==> src/rtl/store_write_buffer_pkg.sv <==
// rtl/store_write_buffer_pkg.sv - shared constants and helpers for the store write buffer
package store_write_buffer_pkg;

  // Stores are word-only: address bits below this index select a byte within a word.
  localparam int WORD_LSB = 2;

  // Pointer width for a power-of-two depth (ceil(log2(depth))).
  function automatic int swb_ptr_w(input int depth);
    int w;
    w = 0;
    for (int i = 0; i < 31; i++) begin
      if ((1 << i) < depth) w = i + 1;
    end
    return w;
  endfunction

endpackage

==> src/rtl/swb_fwd_match.sv <==
// rtl/swb_fwd_match.sv - newest-entry word-address match for load forwarding
module swb_fwd_match
  import store_write_buffer_pkg::*;
#(
  parameter int DEPTH = 4,
  parameter int WAW   = 30,
  parameter int DW    = 32,
  parameter int PTR_W = 2
) (
  input  logic [DEPTH*WAW-1:0] i_adr_word,
  input  logic [DEPTH*DW-1:0]  i_data,
  input  logic [DEPTH-1:0]     i_valid,
  input  logic [PTR_W-1:0]     i_wr_ptr,
  input  logic [WAW-1:0]       i_rd_word,
  output logic                 o_hit,
  output logic [PTR_W-1:0]     o_idx,
  output logic [DW-1:0]        o_data
);

  logic [PTR_W-1:0] w_idx;

  // Walk from the oldest slot (wr_ptr-DEPTH) to the newest (wr_ptr-1); later matches overwrite earlier ones so the newest wins.
  always_comb begin
    o_hit  = 1'b0;
    o_idx  = '0;
    o_data = '0;
    w_idx  = '0;
    for (int k = DEPTH; k >= 1; k--) begin
      w_idx = i_wr_ptr - PTR_W'(k);
      if (i_valid[w_idx] && (i_adr_word[w_idx*WAW +: WAW] == i_rd_word)) begin
        o_hit  = 1'b1;
        o_idx  = w_idx;
        o_data = i_data[w_idx*DW +: DW];
      end
    end
  end

endmodule

==> src/rtl/store_write_buffer.sv <==
// rtl/store_write_buffer.sv - core store FIFO draining to memory with load forwarding
module store_write_buffer
  import store_write_buffer_pkg::*;
#(
  parameter int DEPTH = 4,
  parameter int AW    = 32,
  parameter int DW    = 32
) (
  input  logic                        clk,
  input  logic                        reset,
  input  logic                        MemWrite,
  input  logic [AW-1:0]               dataadr,
  input  logic [DW-1:0]               WriteData,
  output logic                        stall,
  input  logic [AW-1:0]               rd_adr,
  output logic                        rd_hit,
  output logic [DW-1:0]               rd_data,
  output logic                        mem_valid,
  output logic [AW-1:0]               mem_adr,
  output logic [DW-1:0]               mem_wdata,
  input  logic                        mem_ready,
  output logic [swb_ptr_w(DEPTH):0]   count,
  output logic                        empty
);

  localparam int PTR_W = swb_ptr_w(DEPTH);
  localparam int CW    = PTR_W + 1;
  localparam int WAW   = AW - WORD_LSB;

  typedef struct packed {
    logic [AW-1:0] adr;
    logic [DW-1:0] data;
  } entry_t;

  entry_t           r_entry [DEPTH];
  logic [PTR_W-1:0] r_wr_ptr;
  logic [PTR_W-1:0] r_rd_ptr;
  logic [CW-1:0]    r_count;

  logic                 w_full;
  logic                 w_push;
  logic                 w_pop;
  logic [DEPTH-1:0]     w_valid;
  logic [DEPTH*WAW-1:0] w_adr_word;
  logic [DEPTH*DW-1:0]  w_data_flat;
  logic [PTR_W-1:0]     w_fwd_idx;
  logic                 w_unused_bits;

  // Handshake decode: a full buffer refuses the store even if the head drains this cycle.
  always_comb begin
    w_full    = (r_count == CW'(DEPTH));
    empty     = (r_count == '0);
    mem_valid = ~empty;
    stall     = MemWrite & w_full;
    w_push    = MemWrite & ~w_full;
    w_pop     = mem_valid & mem_ready;
    mem_adr   = r_entry[r_rd_ptr].adr;
    mem_wdata = r_entry[r_rd_ptr].data;
    count     = r_count;
  end

  // FIFO state: entries, wrapping pointers and occupancy, all cleared by reset.
  always_ff @(posedge clk or negedge reset) begin
    if (!reset) begin
      for (int i = 0; i < DEPTH; i++) r_entry[i] <= '0;
      r_wr_ptr <= '0;
      r_rd_ptr <= '0;
      r_count  <= '0;
    end else begin
      if (w_push) begin
        r_entry[r_wr_ptr] <= '{adr: dataadr, data: WriteData};
        r_wr_ptr          <= r_wr_ptr + PTR_W'(1);
      end
      if (w_pop) r_rd_ptr <= r_rd_ptr + PTR_W'(1);
      case ({w_push, w_pop})
        2'b10:   r_count <= r_count + CW'(1);
        2'b01:   r_count <= r_count - CW'(1);
        default: r_count <= r_count;
      endcase
    end
  end

  // Occupied-slot mask (age from rd_ptr below count) and flattened word addresses/data for the matcher.
  always_comb begin
    w_valid     = '0;
    w_adr_word  = '0;
    w_data_flat = '0;
    for (int i = 0; i < DEPTH; i++) begin
      w_valid[i]                 = ({1'b0, PTR_W'(i) - r_rd_ptr} < r_count);
      w_adr_word[i*WAW +: WAW]   = r_entry[i].adr[AW-1:WORD_LSB];
      w_data_flat[i*DW +: DW]    = r_entry[i].data;
    end
  end

  swb_fwd_match #(
    .DEPTH (DEPTH),
    .WAW   (WAW),
    .DW    (DW),
    .PTR_W (PTR_W)
  ) u_fwd (
    .i_adr_word (w_adr_word),
    .i_data     (w_data_flat),
    .i_valid    (w_valid),
    .i_wr_ptr   (r_wr_ptr),
    .i_rd_word  (rd_adr[AW-1:WORD_LSB]),
    .o_hit      (rd_hit),
    .o_idx      (w_fwd_idx),
    .o_data     (rd_data)
  );

  // Byte-offset bits of the load address and the match index are not needed here.
  assign w_unused_bits = ^{rd_adr[WORD_LSB-1:0], w_fwd_idx};

endmodule

==> config.mk <==
export PLATFORM = asap7
export DESIGN_NAME = store_write_buffer
export DESIGN_NICKNAME = d
export VERILOG_FILES = /design/src/rtl/store_write_buffer_pkg.sv /design/src/rtl/swb_fwd_match.sv /design/src/rtl/store_write_buffer.sv
export SDC_FILE = /design/constraint.sdc
export NUM_CORES = 1
export LEC_CHECK = 0
export ABC_CLOCK_PERIOD_IN_PS = 595
export BUFFER_PORTS_ARGS = -buffer_cell BUFx4_ASAP7_75t_R
export CAP_MARGIN = 20
export CORE_MARGIN = 1
export CORE_UTILIZATION = 30
export CORNER = TC
export CTS_CLUSTER_DIAMETER = 8
export DETAILED_ROUTE_END_ITERATION = 6
export SYNTH_ARGS = -nofsm -noshare
export SYNTH_HDL_FRONTEND = slang
export SYNTH_HIERARCHICAL = 1
export SYNTH_MINIMUM_KEEP_SIZE = 0
export SYNTH_SLANG_ARGS = --single-unit
export TNS_END_PERCENT = 100
==> constraint.sdc <==
# times in ps, capacitances in fF
create_clock -name clk -period 595 [get_ports clk]
set_input_delay 29.75 -clock clk [delete_from_list [all_inputs] [get_ports clk]]
set_output_delay 29.75 -clock clk [all_outputs]
set_load 2 [all_outputs]
==> flow_results.xml, run 1 <==
<?xml version="1.0" encoding="UTF-8"?>
<metrics>
  <group name="final_layout">
    <metric name="num_antenna_cells" unit="">0</metric>
    <metric name="multi_input_comb_area" unit="um2">226</metric>
    <metric name="finished_layout_cell_area" unit="um2">433</metric>
    <metric name="area_growth_syn_to_layout" unit="%">19.0</metric>
    <metric name="final-seq-area" unit="um2">99.7</metric>
    <metric name="count_of_fill_cells_added_during_filler_insertion" unit="">6111</metric>
    <metric name="nNetsFinal" unit="">3839</metric>
    <metric name="post_route_cells_drive_above_1_share" unit="%">37.1</metric>
  </group>
  <group name="yosys">
    <metric name="post_synth.cell_area_avg" unit="um2">0.117</metric>
    <metric name="synthCells" unit="">3117</metric>
    <metric name="synth_area" unit="um2">364</metric>
    <metric name="ys.warnings.count" unit="">33</metric>
  </group>
  <group name="timing">
    <metric name="finalHoldViolations" unit="">0</metric>
    <metric name="clock.fmax" unit="GHz">1.46</metric>
    <metric name="worst_slack" unit="ps">-89.3</metric>
    <metric name="layout_worst_path_cycle_share" unit="%">115</metric>
    <metric name="setup_viol_count_final" unit="">33</metric>
    <metric name="relSlewSlack" unit="%">0.0395</metric>
    <metric name="tns" unit="ps">-2619</metric>
    <metric name="timing_max_transition_violations_final" unit="">0</metric>
    <metric name="final.min_clock_period" unit="ps">684</metric>
    <metric name="rsz0062_at_grt" unit="">yes</metric>
    <metric name="layout_skew" unit="ps">10.7</metric>
    <metric name="tightestPinTransition" unit="ps">320</metric>
  </group>
  <group name="routing">
    <metric name="vias_per_cell" unit="">7.58</metric>
    <metric name="remaining_drc_errors" unit="">0</metric>
    <metric name="num_vias" unit="">30900</metric>
    <metric name="drt-initial-drc-count" unit="">767</metric>
    <metric name="antenna_violating_nets_post_route" unit="">0</metric>
    <metric name="wl_m2" unit="mm">4.18</metric>
    <metric name="wl_m3" unit="mm">5.34</metric>
    <metric name="topRoutingLayerUsed" unit="">M5</metric>
    <metric name="routed_wire_length_per_instance" unit="um">2.64</metric>
    <metric name="routed-wl-m4" unit="mm">1.04</metric>
    <metric name="drt-pass1-iter-count" unit="">4</metric>
    <metric name="post_detailed_routing_wire_length" unit="mm">10.8</metric>
  </group>
  <group name="worst_setup_path">
    <metric name="critPathCaptureType" unit="">primary output</metric>
    <metric name="critPathMaxFanout" unit="">18</metric>
    <metric name="critical_path_start_type" unit="">flip-flop</metric>
    <metric name="timing.setup.critical_path_class" unit="">reg2out</metric>
    <metric name="arrival_time_reported_for_the_critical_path_endpoint" unit="ps">655</metric>
    <metric name="worst_path_required_time" unit="ps">565</metric>
  </group>
  <group name="pwr">
    <metric name="p_per_area" unit="mW/mm2">14400</metric>
    <metric name="ir_worst_vdd" unit="V">0.00531</metric>
    <metric name="total_power" unit="mW">6.22</metric>
    <metric name="static-leakage-power" unit="nW">330</metric>
  </group>
  <group name="placed_design">
    <metric name="portBuffers" unit="">200</metric>
    <metric name="routabilityCongestion" unit="">0.639</metric>
    <metric name="dp_worst_setup_slack" unit="ps">-7.30</metric>
    <metric name="dpl.hpwl" unit="mm">7.56</metric>
    <metric name="dpl_cell_area" unit="um2">393</metric>
  </group>
  <group name="job">
    <metric name="cap_viol_max_count" unit="">0</metric>
  </group>
  <group name="cts">
    <metric name="clock_tree_buf_depth" unit="">3</metric>
    <metric name="clkSlewWorstSetupHoldPaths" unit="ps">15</metric>
    <metric name="clk-insertion-delay-late" unit="ps">104</metric>
    <metric name="cts_root_buf" unit="">BUFx8</metric>
    <metric name="cts_tree" unit="">done</metric>
    <metric name="tritoncts.num_buffers" unit="">28</metric>
    <metric name="clock_sinks" unit="">263</metric>
    <metric name="clock_tree.htree_level_count" unit="">1</metric>
  </group>
  <group name="global_route">
    <metric name="grt_pass1_wl" unit="mm">15.8</metric>
    <metric name="grtUsageTotal" unit="%">9.25</metric>
    <metric name="pin_count_of_the_biggest_net_entering_global_routing" unit="">192</metric>
    <metric name="grt_pass1_vias" unit="">27100</metric>
    <metric name="globalRoute.totalOverflow" unit="">0</metric>
  </group>
  <group name="worst_hold_path">
    <metric name="holdCritPathClass" unit="">in2async</metric>
  </group>
  <group name="floorplan">
    <metric name="i_o_pin_count" unit="">203</metric>
    <metric name="placement_rows" unit="">128</metric>
    <metric name="die_h" unit="um">36.8</metric>
    <metric name="die_width" unit="um">36.8</metric>
    <metric name="fp.dieArea" unit="mm2">0.00136</metric>
    <metric name="floorplan.core_area" unit="mm2">0.00120</metric>
    <metric name="initial_core_utilization" unit="%">30.3</metric>
  </group>
  <group name="outcome">
    <metric name="failing_checks" unit="">setup timing</metric>
    <metric name="outcome" unit="">finished with violations</metric>
  </group>
</metrics>
power by group:
group          switching (mW)  total (mW)  leakage (nW)  internal, mW
clock network           0.287       0.644          18.3         0.357
logic                    2.28        4.48           266          2.20
registers               0.208        1.10          46.2         0.887
registers in the layout, indices dropped and copies added, names as in the netlist:
signal,flops
r_entry,256
count,3
r_rd_ptr,2
r_wr_ptr,2
layout by cell type, fill, tap and decap left out, types with 104 or more instances in the layout:
cell type,n
AND2x2,208
AND3x1,107
AO21x1,490
AO21x2,104
BUFx2,265
BUFx4,184
DFFASRHQNx1,263
INVx1,343
NAND2x1,328
NOR2x1,249
OA211x2,233
TIEHIx1,263
stage by stage:
step	hold slack, ps	util [%]	cells
final	6.28	36.0	4082
after global routing	3.47	36.0	4082
after CTS	2.76	35.9	4078
after detailed placement	47.2	32.7	3732
after global placement	46.9	32.7	3732
after floorplan	8.59	-	3379
critical path: stages, from the launching register on:
cell	delay [ps]
DFFASRHQNx1	65
BUFx6f	29
INVx8	15
INVx6	18
BUFx12f	24
AO21x1	32
AND2x2	23
OR5x1	43
AO21x1	24
OR4x1	38
OR4x2	46
BUFx6f	23
BUFx12f	27
AO21x1	21
OA211x2	35
AOI211x1	32
BUFx4f	29
routing by layer:
metal,GRT usage (%),up-vias
M1,-,11600
M2,22.1,17400
M3,19.4,1814
M4,1.98,164
M5,1.22,0
M6,0,0
M7,0,-
worst paths after layout:
kind	from	end	slack, ps	cells past startpoint
max in group asynchronous	reset	r_entry[252]$_DFFE_PN0P_	500	5
worst min-delay path	reset	r_entry[96]$_DFFE_PN0P_	6	5
worst max-delay path	r_wr_ptr[1]$_DFFE_PN0P_	rd_data[27]	-89	16
worst max register to register	r_wr_ptr[1]$_DFFE_PN0P_	r_entry[121]$_DFFE_PN0P_	135	8
min in group clk	WriteData[21]	r_entry[85]$_DFFE_PN0P_	10	5
worst min register to register	r_entry[96]$_DFFE_PN0P_	r_entry[96]$_DFFE_PN0P_	72	2
timing repair:
item                                    CTS  global route
cloned                                   14             0
endpoints found under the hold margin   342             0
pin swaps                                23             6
setup buffers                            17             1
hold buffers                            264             0
endpoints found under the setup margin   46            33
area by class of cell:
type                       instances  area share [%]
clock buffer                      31            2.11
inverter                         349            3.62
tap                              321            2.16
timing repair inverter             4          0.0943
multi-input combinational       2241            52.1
clock inverter                    21            1.15
sequential                       263            23.0
timing repair buffer             589            13.1
tie                              263            2.66
(Power assumes the default switching activity.)
==> run 2: changes to the inputs <==
- TNS_END_PERCENT: 100 -> 5
==> run 2 against run 1 <==
Against the previous run:
- the flow finishes with violations (slew limit, setup timing)
- wire length grew 0.22%
- global-route usage is essentially flat
- sequential share of layout area is essentially flat
- combinational power is essentially flat
- fmax is essentially flat
- highest routed layer unchanged
==> flow_results.xml, run 2 (same netlist as run 1, synthesis figures left out) <==
<?xml version="1.0" encoding="UTF-8"?>
<metrics>
  <group name="timing">
    <metric name="layout_skew" unit="ps">10.4</metric>
    <metric name="tns" unit="ps">-2629</metric>
    <metric name="worst_slack" unit="ps">-88.8</metric>
    <metric name="clock.fmax" unit="GHz">1.46</metric>
    <metric name="hold_slack_final" unit="ps">4.99</metric>
    <metric name="rsz0062_at_grt" unit="">yes</metric>
    <metric name="relSlewSlack" unit="%">-2.40</metric>
    <metric name="layout_worst_path_cycle_share" unit="%">115</metric>
    <metric name="timing_max_transition_violations_final" unit="">18</metric>
    <metric name="setup_viol_count_final" unit="">33</metric>
    <metric name="finalHoldViolations" unit="">0</metric>
    <metric name="final.min_clock_period" unit="ps">684</metric>
    <metric name="tightestPinTransition" unit="ps">328</metric>
  </group>
  <group name="final_layout">
    <metric name="non_filler_instance_count_after_layout" unit="">4081</metric>
    <metric name="finished_layout_cell_area" unit="um2">432</metric>
    <metric name="nNetsFinal" unit="">3838</metric>
    <metric name="most_used_cells_in_the_layout_excluding_fill_and_tap_cells" unit="">491 x AO21x1, 343 x INVx1, 328 x NAND2x1</metric>
    <metric name="flip_flop_count_of_the_largest_register_after_layout" unit="">256</metric>
    <metric name="post_route_cells_drive_above_1_share" unit="%">37.0</metric>
    <metric name="regMostFlops" unit="">r_entry</metric>
    <metric name="layout.cells.most_common" unit="">AO21x1</metric>
    <metric name="num_antenna_cells" unit="">0</metric>
    <metric name="area_growth_syn_to_layout" unit="%">18.8</metric>
    <metric name="count_of_fill_cells_added_during_filler_insertion" unit="">6111</metric>
  </group>
  <group name="global_route">
    <metric name="pin_count_of_the_biggest_net_entering_global_routing" unit="">192</metric>
    <metric name="grt_pass1_vias" unit="">27100</metric>
    <metric name="globalRoute.totalOverflow" unit="">0</metric>
    <metric name="grtUsageTotal" unit="%">9.26</metric>
    <metric name="grt_pass1_wl" unit="mm">15.8</metric>
  </group>
  <group name="routing">
    <metric name="num_vias" unit="">31000</metric>
    <metric name="antenna_violating_nets_post_route" unit="">0</metric>
    <metric name="wl_m3" unit="mm">5.37</metric>
    <metric name="drt-initial-drc-count" unit="">721</metric>
    <metric name="post_detailed_routing_wire_length" unit="mm">10.8</metric>
    <metric name="remaining_drc_errors" unit="">0</metric>
    <metric name="wl_m2" unit="mm">4.21</metric>
    <metric name="drt-pass1-iter-count" unit="">4</metric>
    <metric name="routed_wire_length_per_instance" unit="um">2.65</metric>
    <metric name="vias_per_cell" unit="">7.60</metric>
    <metric name="routed-wl-m4" unit="um">996</metric>
  </group>
  <group name="floorplan">
    <metric name="i_o_pin_count" unit="">203</metric>
    <metric name="placement_rows" unit="">128</metric>
    <metric name="initial_core_utilization" unit="%">30.3</metric>
    <metric name="die_h" unit="um">36.8</metric>
    <metric name="die_width" unit="um">36.8</metric>
    <metric name="fp.dieArea" unit="mm2">0.00136</metric>
    <metric name="floorplan.core_area" unit="mm2">0.00120</metric>
  </group>
  <group name="cts">
    <metric name="clock_tree.htree_level_count" unit="">1</metric>
    <metric name="clock_tree_buf_depth" unit="">3</metric>
    <metric name="clkSlewWorstSetupHoldPaths" unit="ps">15</metric>
    <metric name="cts_tree" unit="">done</metric>
    <metric name="tritoncts.num_buffers" unit="">28</metric>
    <metric name="clk-insertion-delay-late" unit="ps">103</metric>
    <metric name="clock_sinks" unit="">263</metric>
    <metric name="cts_root_buf" unit="">BUFx8</metric>
  </group>
  <group name="worst_setup_path">
    <metric name="critical_path_start_type" unit="">flip-flop</metric>
    <metric name="worst_path_required_time" unit="ps">565</metric>
    <metric name="regToRegStartpoint" unit="">r_wr_ptr[1]$_DFFE_PN0P_</metric>
    <metric name="critPathSlowestCell" unit="">DFFASRHQNx1</metric>
    <metric name="cpPeakStageDelay" unit="ps">65</metric>
    <metric name="arrival_time_reported_for_the_critical_path_endpoint" unit="ps">654</metric>
    <metric name="critPathCaptureType" unit="">primary output</metric>
    <metric name="timing.setup.critical_path_class" unit="">reg2out</metric>
    <metric name="critPathMaxFanout" unit="">18</metric>
    <metric name="startpoint" unit="">r_wr_ptr[1]$_DFFE_PN0P_</metric>
    <metric name="cp_common_cell" unit="">AO21x1</metric>
    <metric name="crit_path_cell_trace" unit="">BUFx6f, INVx8, INVx6, BUFx12f, AO21x1, AND2x2, OR5x1, AO21x1, OR4x1, OR4x2, BUFx6f, BUFx12f, AO21x1, OA211x2, AOI211x1, BUFx4f</metric>
  </group>
  <group name="pwr">
    <metric name="p_per_area" unit="mW/mm2">14400</metric>
    <metric name="ir_worst_vdd" unit="V">0.00531</metric>
    <metric name="static-leakage-power" unit="nW">329</metric>
  </group>
  <group name="outcome">
    <metric name="outcome" unit="">finished with violations</metric>
    <metric name="failing_checks" unit="">slew limit, setup timing</metric>
  </group>
  <group name="placed_design">
    <metric name="dpl_cell_area" unit="um2">393</metric>
    <metric name="dpl.hpwl" unit="mm">7.56</metric>
    <metric name="portBuffers" unit="">200</metric>
    <metric name="numPlacedInstances" unit="">3732</metric>
    <metric name="routabilityCongestion" unit="">0.639</metric>
  </group>
  <group name="worst_hold_path">
    <metric name="holdCritPathClass" unit="">in2async</metric>
  </group>
  <group name="job">
    <metric name="cap_viol_max_count" unit="">0</metric>
  </group>
</metrics>
-- run 2: cell types whose count changed in the layout (fill, tap and decap cells not counted) --
cell	change
BUFx6f	+2
BUFx3	-2
AO21x2	-1
AO21x1	+1
BUFx24	-2
BUFx4f	+1
-- run 2: worst paths after layout --
| path | endpoint | slack (ps) | cells past startpoint |
|---|---|---|---|
| min | r_entry[96]$_DFFE_PN0P_ | 5 | 5 |
| min in group clk | r_entry[85]$_DFFE_PN0P_ | 10 | 5 |
| max reg2reg | r_entry[121]$_DFFE_PN0P_ | 132 | 8 |
| max | rd_data[27] | -89 | 16 |
| max in group asynchronous | r_entry[252]$_DFFE_PN0P_ | 501 | 5 |
| min reg2reg | r_entry[96]$_DFFE_PN0P_ | 72 | 2 |
-- run 2: metrics by stage --
step,power [mW],worst slack [ps],utilization [%]
finish,6.21,-88.8,36.0
global route,6.43,-104,36.0
CTS,6.18,-81.1,35.9
detailed placement,5.32,-7.30,32.7
global placement,5.31,-4.64,32.7
floorplan,4.67,83.8,-
-- run 2: final cells by class --
type / instances / area (um2) / area share [%]
timing repair buffer: 588 / 56.1 / 13.0
timing repair inverter: 4 / 0.408 / 0.0944
sequential: 263 / 99.7 / 23.1
clock inverter: 21 / 4.99 / 1.15
tie: 263 / 11.5 / 2.66
inverter: 349 / 15.7 / 3.63
clock buffer: 31 / 9.13 / 2.11
tap: 321 / 9.36 / 2.16
multi-input combinational: 2241 / 226 / 52.2
-- run 2: worst max-delay path: cells and delay by family (launching register included) --
| kind | cells | cell delay (ps) |
|---|---|---|
| simple gates | 4 | 151 |
| flops | 1 | 65 |
| buf+inv | 7 | 164 |
| compound gates | 5 | 144 |
-- run 2: where the power goes --
part	leakage, nW	switching [mW]	internal [mW]
Combinational	264	2.28	2.19
Clock	18.3	0.287	0.357
Sequential	46.2	0.209	0.887
-- run 2: what timing repair did --
| action | 4_1_cts | 5_1_grt |
|---|---|---|
| setup endpoints to repair | 46 | 40 |
| hold endpoints to repair | 342 | 0 |
| pin swaps | 23 | 6 |
| hold buffers | 264 | 0 |
| setup buffers | 17 | 1 |
| gates cloned | 14 | 0 |
-- run 2: per-layer routing --
metal,vias up,share of wire [%],GRT usage (%)
M1,11600,-,-
M2,17500,39,22.1
M3,1755,50,19.5
M4,170,9.2,1.99
M5,0,2.1,1.22
M6,0,0,0
M7,-,0,0
==> run 3: changes to the inputs <==
- BUFFER_PORTS_ARGS: -buffer_cell BUFx4_ASAP7_75t_R -> unset
- DONT_BUFFER_PORTS: unset -> 1
==> run 3 against run 2 <==
Against the previous run:
- the run ends with setup timing unresolved
- register-to-register slack improved by 25 ps
- final cell count fell by 2.3%
- die area did not move
- non-clock buffer count fell by 82
- core utilization fell by 1.3 points
- global-route usage fell by 0.14 points
- wire length fell by 1.5%
- fmax rose by 2.4%
- critical endpoint is now rd_data[25]
- largest cell class unchanged
==> flow_results.xml, run 3 (same netlist as run 1, synthesis figures left out) <==
<?xml version="1.0" encoding="UTF-8"?>
<metrics>
  <group name="outcome">
    <metric name="outcome" unit="">finished with violations</metric>
    <metric name="failing_checks" unit="">setup timing</metric>
  </group>
  <group name="final_layout">
    <metric name="finalCoreUtilization" unit="%">34.7</metric>
    <metric name="layout.cells.most_common" unit="">AO21x1</metric>
    <metric name="area_growth_syn_to_layout" unit="%">14.6</metric>
    <metric name="regMostFlops" unit="">r_entry</metric>
    <metric name="post_route_cells_drive_above_1_share" unit="%">35.4</metric>
    <metric name="finished_layout_cell_area" unit="um2">417</metric>
    <metric name="non_filler_instance_count_after_layout" unit="">3988</metric>
    <metric name="most_used_cells_in_the_layout_excluding_fill_and_tap_cells" unit="">490 x AO21x1, 407 x BUFx2, 343 x INVx1</metric>
    <metric name="nNetsFinal" unit="">3749</metric>
    <metric name="num_antenna_cells" unit="">0</metric>
    <metric name="flip_flop_count_of_the_largest_register_after_layout" unit="">256</metric>
  </group>
  <group name="routing">
    <metric name="remaining_drc_errors" unit="">0</metric>
    <metric name="antenna_violating_nets_post_route" unit="">0</metric>
    <metric name="routed_wire_length_per_instance" unit="um">2.67</metric>
    <metric name="vias_per_cell" unit="">7.57</metric>
    <metric name="num_vias" unit="">30200</metric>
    <metric name="post_detailed_routing_wire_length" unit="mm">10.6</metric>
    <metric name="drt-pass1-iter-count" unit="">4</metric>
    <metric name="drt-initial-drc-count" unit="">611</metric>
  </group>
  <group name="worst_setup_path">
    <metric name="arrival_time_reported_for_the_critical_path_endpoint" unit="ps">638</metric>
    <metric name="critPathCaptureType" unit="">primary output</metric>
    <metric name="critPathMaxFanout" unit="">26</metric>
    <metric name="rr_endpoint" unit="">r_entry[157]$_DFFE_PN0P_</metric>
    <metric name="worst_setup_path_end" unit="">rd_data[25]</metric>
    <metric name="startpoint" unit="">r_wr_ptr[1]$_DFFE_PN0P_</metric>
    <metric name="timing.reg2reg.setup_slack" unit="ps">157</metric>
    <metric name="worst_path_required_time" unit="ps">565</metric>
    <metric name="timing.setup.critical_path_class" unit="">reg2out</metric>
    <metric name="crit_path_cell_trace" unit="">BUFx6f, INVx13, BUFx12f, AND2x2, AO21x2, AO32x1, AO221x1, OR4x1, OR4x1, OR4x2, BUFx6f, AO21x1, OA211x2, AOI211x1</metric>
    <metric name="r2r_cells" unit="">8</metric>
    <metric name="regToRegStartpoint" unit="">r_wr_ptr[0]$_DFFE_PN0P_</metric>
    <metric name="cpPeakStageDelay" unit="ps">60</metric>
    <metric name="critPathSlowestCell" unit="">OR4x2</metric>
    <metric name="critical_path_start_type" unit="">flip-flop</metric>
  </group>
  <group name="placed_design">
    <metric name="routabilityCongestion" unit="">0.631</metric>
    <metric name="dpl.hpwl" unit="mm">7.59</metric>
    <metric name="portBuffers" unit="">0</metric>
    <metric name="dpl_cell_area" unit="um2">372</metric>
    <metric name="numPlacedInstances" unit="">3529</metric>
    <metric name="dp_worst_setup_slack" unit="ps">-1.62</metric>
  </group>
  <group name="timing">
    <metric name="tightestPinTransition" unit="ps">307</metric>
    <metric name="setup_viol_count_final" unit="">33</metric>
    <metric name="layout_skew" unit="ps">9.48</metric>
    <metric name="tns" unit="ps">-2157</metric>
    <metric name="layout_worst_path_cycle_share" unit="%">112</metric>
    <metric name="finalHoldViolations" unit="">0</metric>
    <metric name="timing_max_transition_violations_final" unit="">0</metric>
    <metric name="relSlewSlack" unit="%">4.05</metric>
    <metric name="worst_slack" unit="ps">-73.1</metric>
    <metric name="clock.fmax" unit="GHz">1.50</metric>
    <metric name="final.min_clock_period" unit="ps">668</metric>
    <metric name="rsz0062_at_grt" unit="">yes</metric>
  </group>
  <group name="floorplan">
    <metric name="floorplan.core_area" unit="mm2">0.00120</metric>
    <metric name="die_width" unit="um">36.8</metric>
    <metric name="i_o_pin_count" unit="">203</metric>
    <metric name="initial_core_utilization" unit="%">30.3</metric>
    <metric name="placement_rows" unit="">128</metric>
    <metric name="die_h" unit="um">36.8</metric>
    <metric name="fp.dieArea" unit="mm2">0.00136</metric>
  </group>
  <group name="cts">
    <metric name="clock_tree_buf_depth" unit="">3</metric>
    <metric name="clk-insertion-delay-late" unit="ps">100</metric>
    <metric name="clock_sinks" unit="">263</metric>
    <metric name="cts_root_buf" unit="">BUFx8</metric>
    <metric name="clock_tree.htree_level_count" unit="">1</metric>
    <metric name="cts_tree" unit="">done</metric>
    <metric name="tritoncts.num_buffers" unit="">25</metric>
    <metric name="clkSlewWorstSetupHoldPaths" unit="ps">19</metric>
  </group>
  <group name="pwr">
    <metric name="static-leakage-power" unit="nW">303</metric>
    <metric name="ir_worst_vdd" unit="V">0.00441</metric>
    <metric name="p_per_area" unit="mW/mm2">14200</metric>
  </group>
  <group name="global_route">
    <metric name="grt_pass1_wl" unit="mm">15.5</metric>
    <metric name="pin_count_of_the_biggest_net_entering_global_routing" unit="">116</metric>
    <metric name="grt_pass1_vias" unit="">26700</metric>
    <metric name="globalRoute.totalOverflow" unit="">0</metric>
    <metric name="grtUsageTotal" unit="%">9.13</metric>
  </group>
  <group name="job">
    <metric name="cap_viol_max_count" unit="">0</metric>
  </group>
  <group name="worst_hold_path">
    <metric name="holdCritPathClass" unit="">in2reg</metric>
  </group>
</metrics>
==> run 3: changes by cell type in the layout (fill, tap and decap cells not counted), sizes merged <==
cell / before / now
BUF: 619 / 532
CKINVDC: 11 / 10
INV: 363 / 358
==> run 3: stage by stage <==
stage	total power, mW	hold WS [ps]
after detailed placement	5.09	9.72
after global placement	5.08	9.56
after CTS	5.90	0.161
after floorplan	4.67	8.59
after global routing	6.16	0.0711
final	5.93	6.07
==> run 3: what timing repair did <==
| item | 4_1_cts | 5_1_grt |
|---|---|---|
| setup endpoints to repair | 33 | 33 |
| cloned | 1 | 2 |
| setup buffers | 2 | 1 |
| resized for setup | 17 | 23 |
| hold buffers | 406 | 1 |
| endpoints found under the hold margin | 525 | 1 |
| pin swaps | 26 | 9 |
==> run 3: worst min path at each step <==
| stage | end | from | cells past startpoint |
|---|---|---|---|
| after floorplan | count[0]$_DFFE_PN0P_ | reset | 0 |
| after global placement | r_entry[209]$_DFFE_PN0P_ | reset | 0 |
| after detailed placement | r_entry[209]$_DFFE_PN0P_ | reset | 0 |
| after CTS | r_entry[207]$_DFFE_PN0P_ | WriteData[15] | 5 |
| after global routing | r_entry[230]$_DFFE_PN0P_ | dataadr[6] | 5 |
| final | r_entry[199]$_DFFE_PN0P_ | WriteData[7] | 5 |
==> run 3: where the power goes <==
part / switching, mW / leakage (nW) / internal, mW / total (mW)
Clock: 0.277 / 16.1 / 0.308 / 0.585
Combinational: 2.22 / 241 / 2.02 / 4.24
Sequential: 0.212 / 46.2 / 0.887 / 1.10
Total: 2.71 / 303 / 3.22 / 5.93
==> run 3: worst max-delay path: cells and delay by family, from the launching register on <==
family                 cells  cell delay [ps]
AO/OA/AOI/OAI              6              195
AND/OR/NAND/NOR            4              151
buffers and inverters      4              102
flip-flops                 1               58
==> run 3: layout make-up <==
cell class                 count  area (um2)
clock buffer                  26        7.79
tap                          321        9.36
multi-input combinational   2241         225
tie                          263        11.5
fill                        6029         785
inverter                     349        15.8
timing repair buffer         506        43.1
sequential                   263        99.7
clock inverter                19        4.59
==> run 3: metal layers <==
metal / wire (um) / up-vias / GRT usage (%)
M1: - / 11400 / -
M2: 3850 / 17000 / 20.1
M3: 5310 / 1679 / 19.4
M4: 1230 / 170 / 3.34
M5: 257 / 0 / 1.39
M6: 0 / 0 / 0
M7: 0 / - / 0
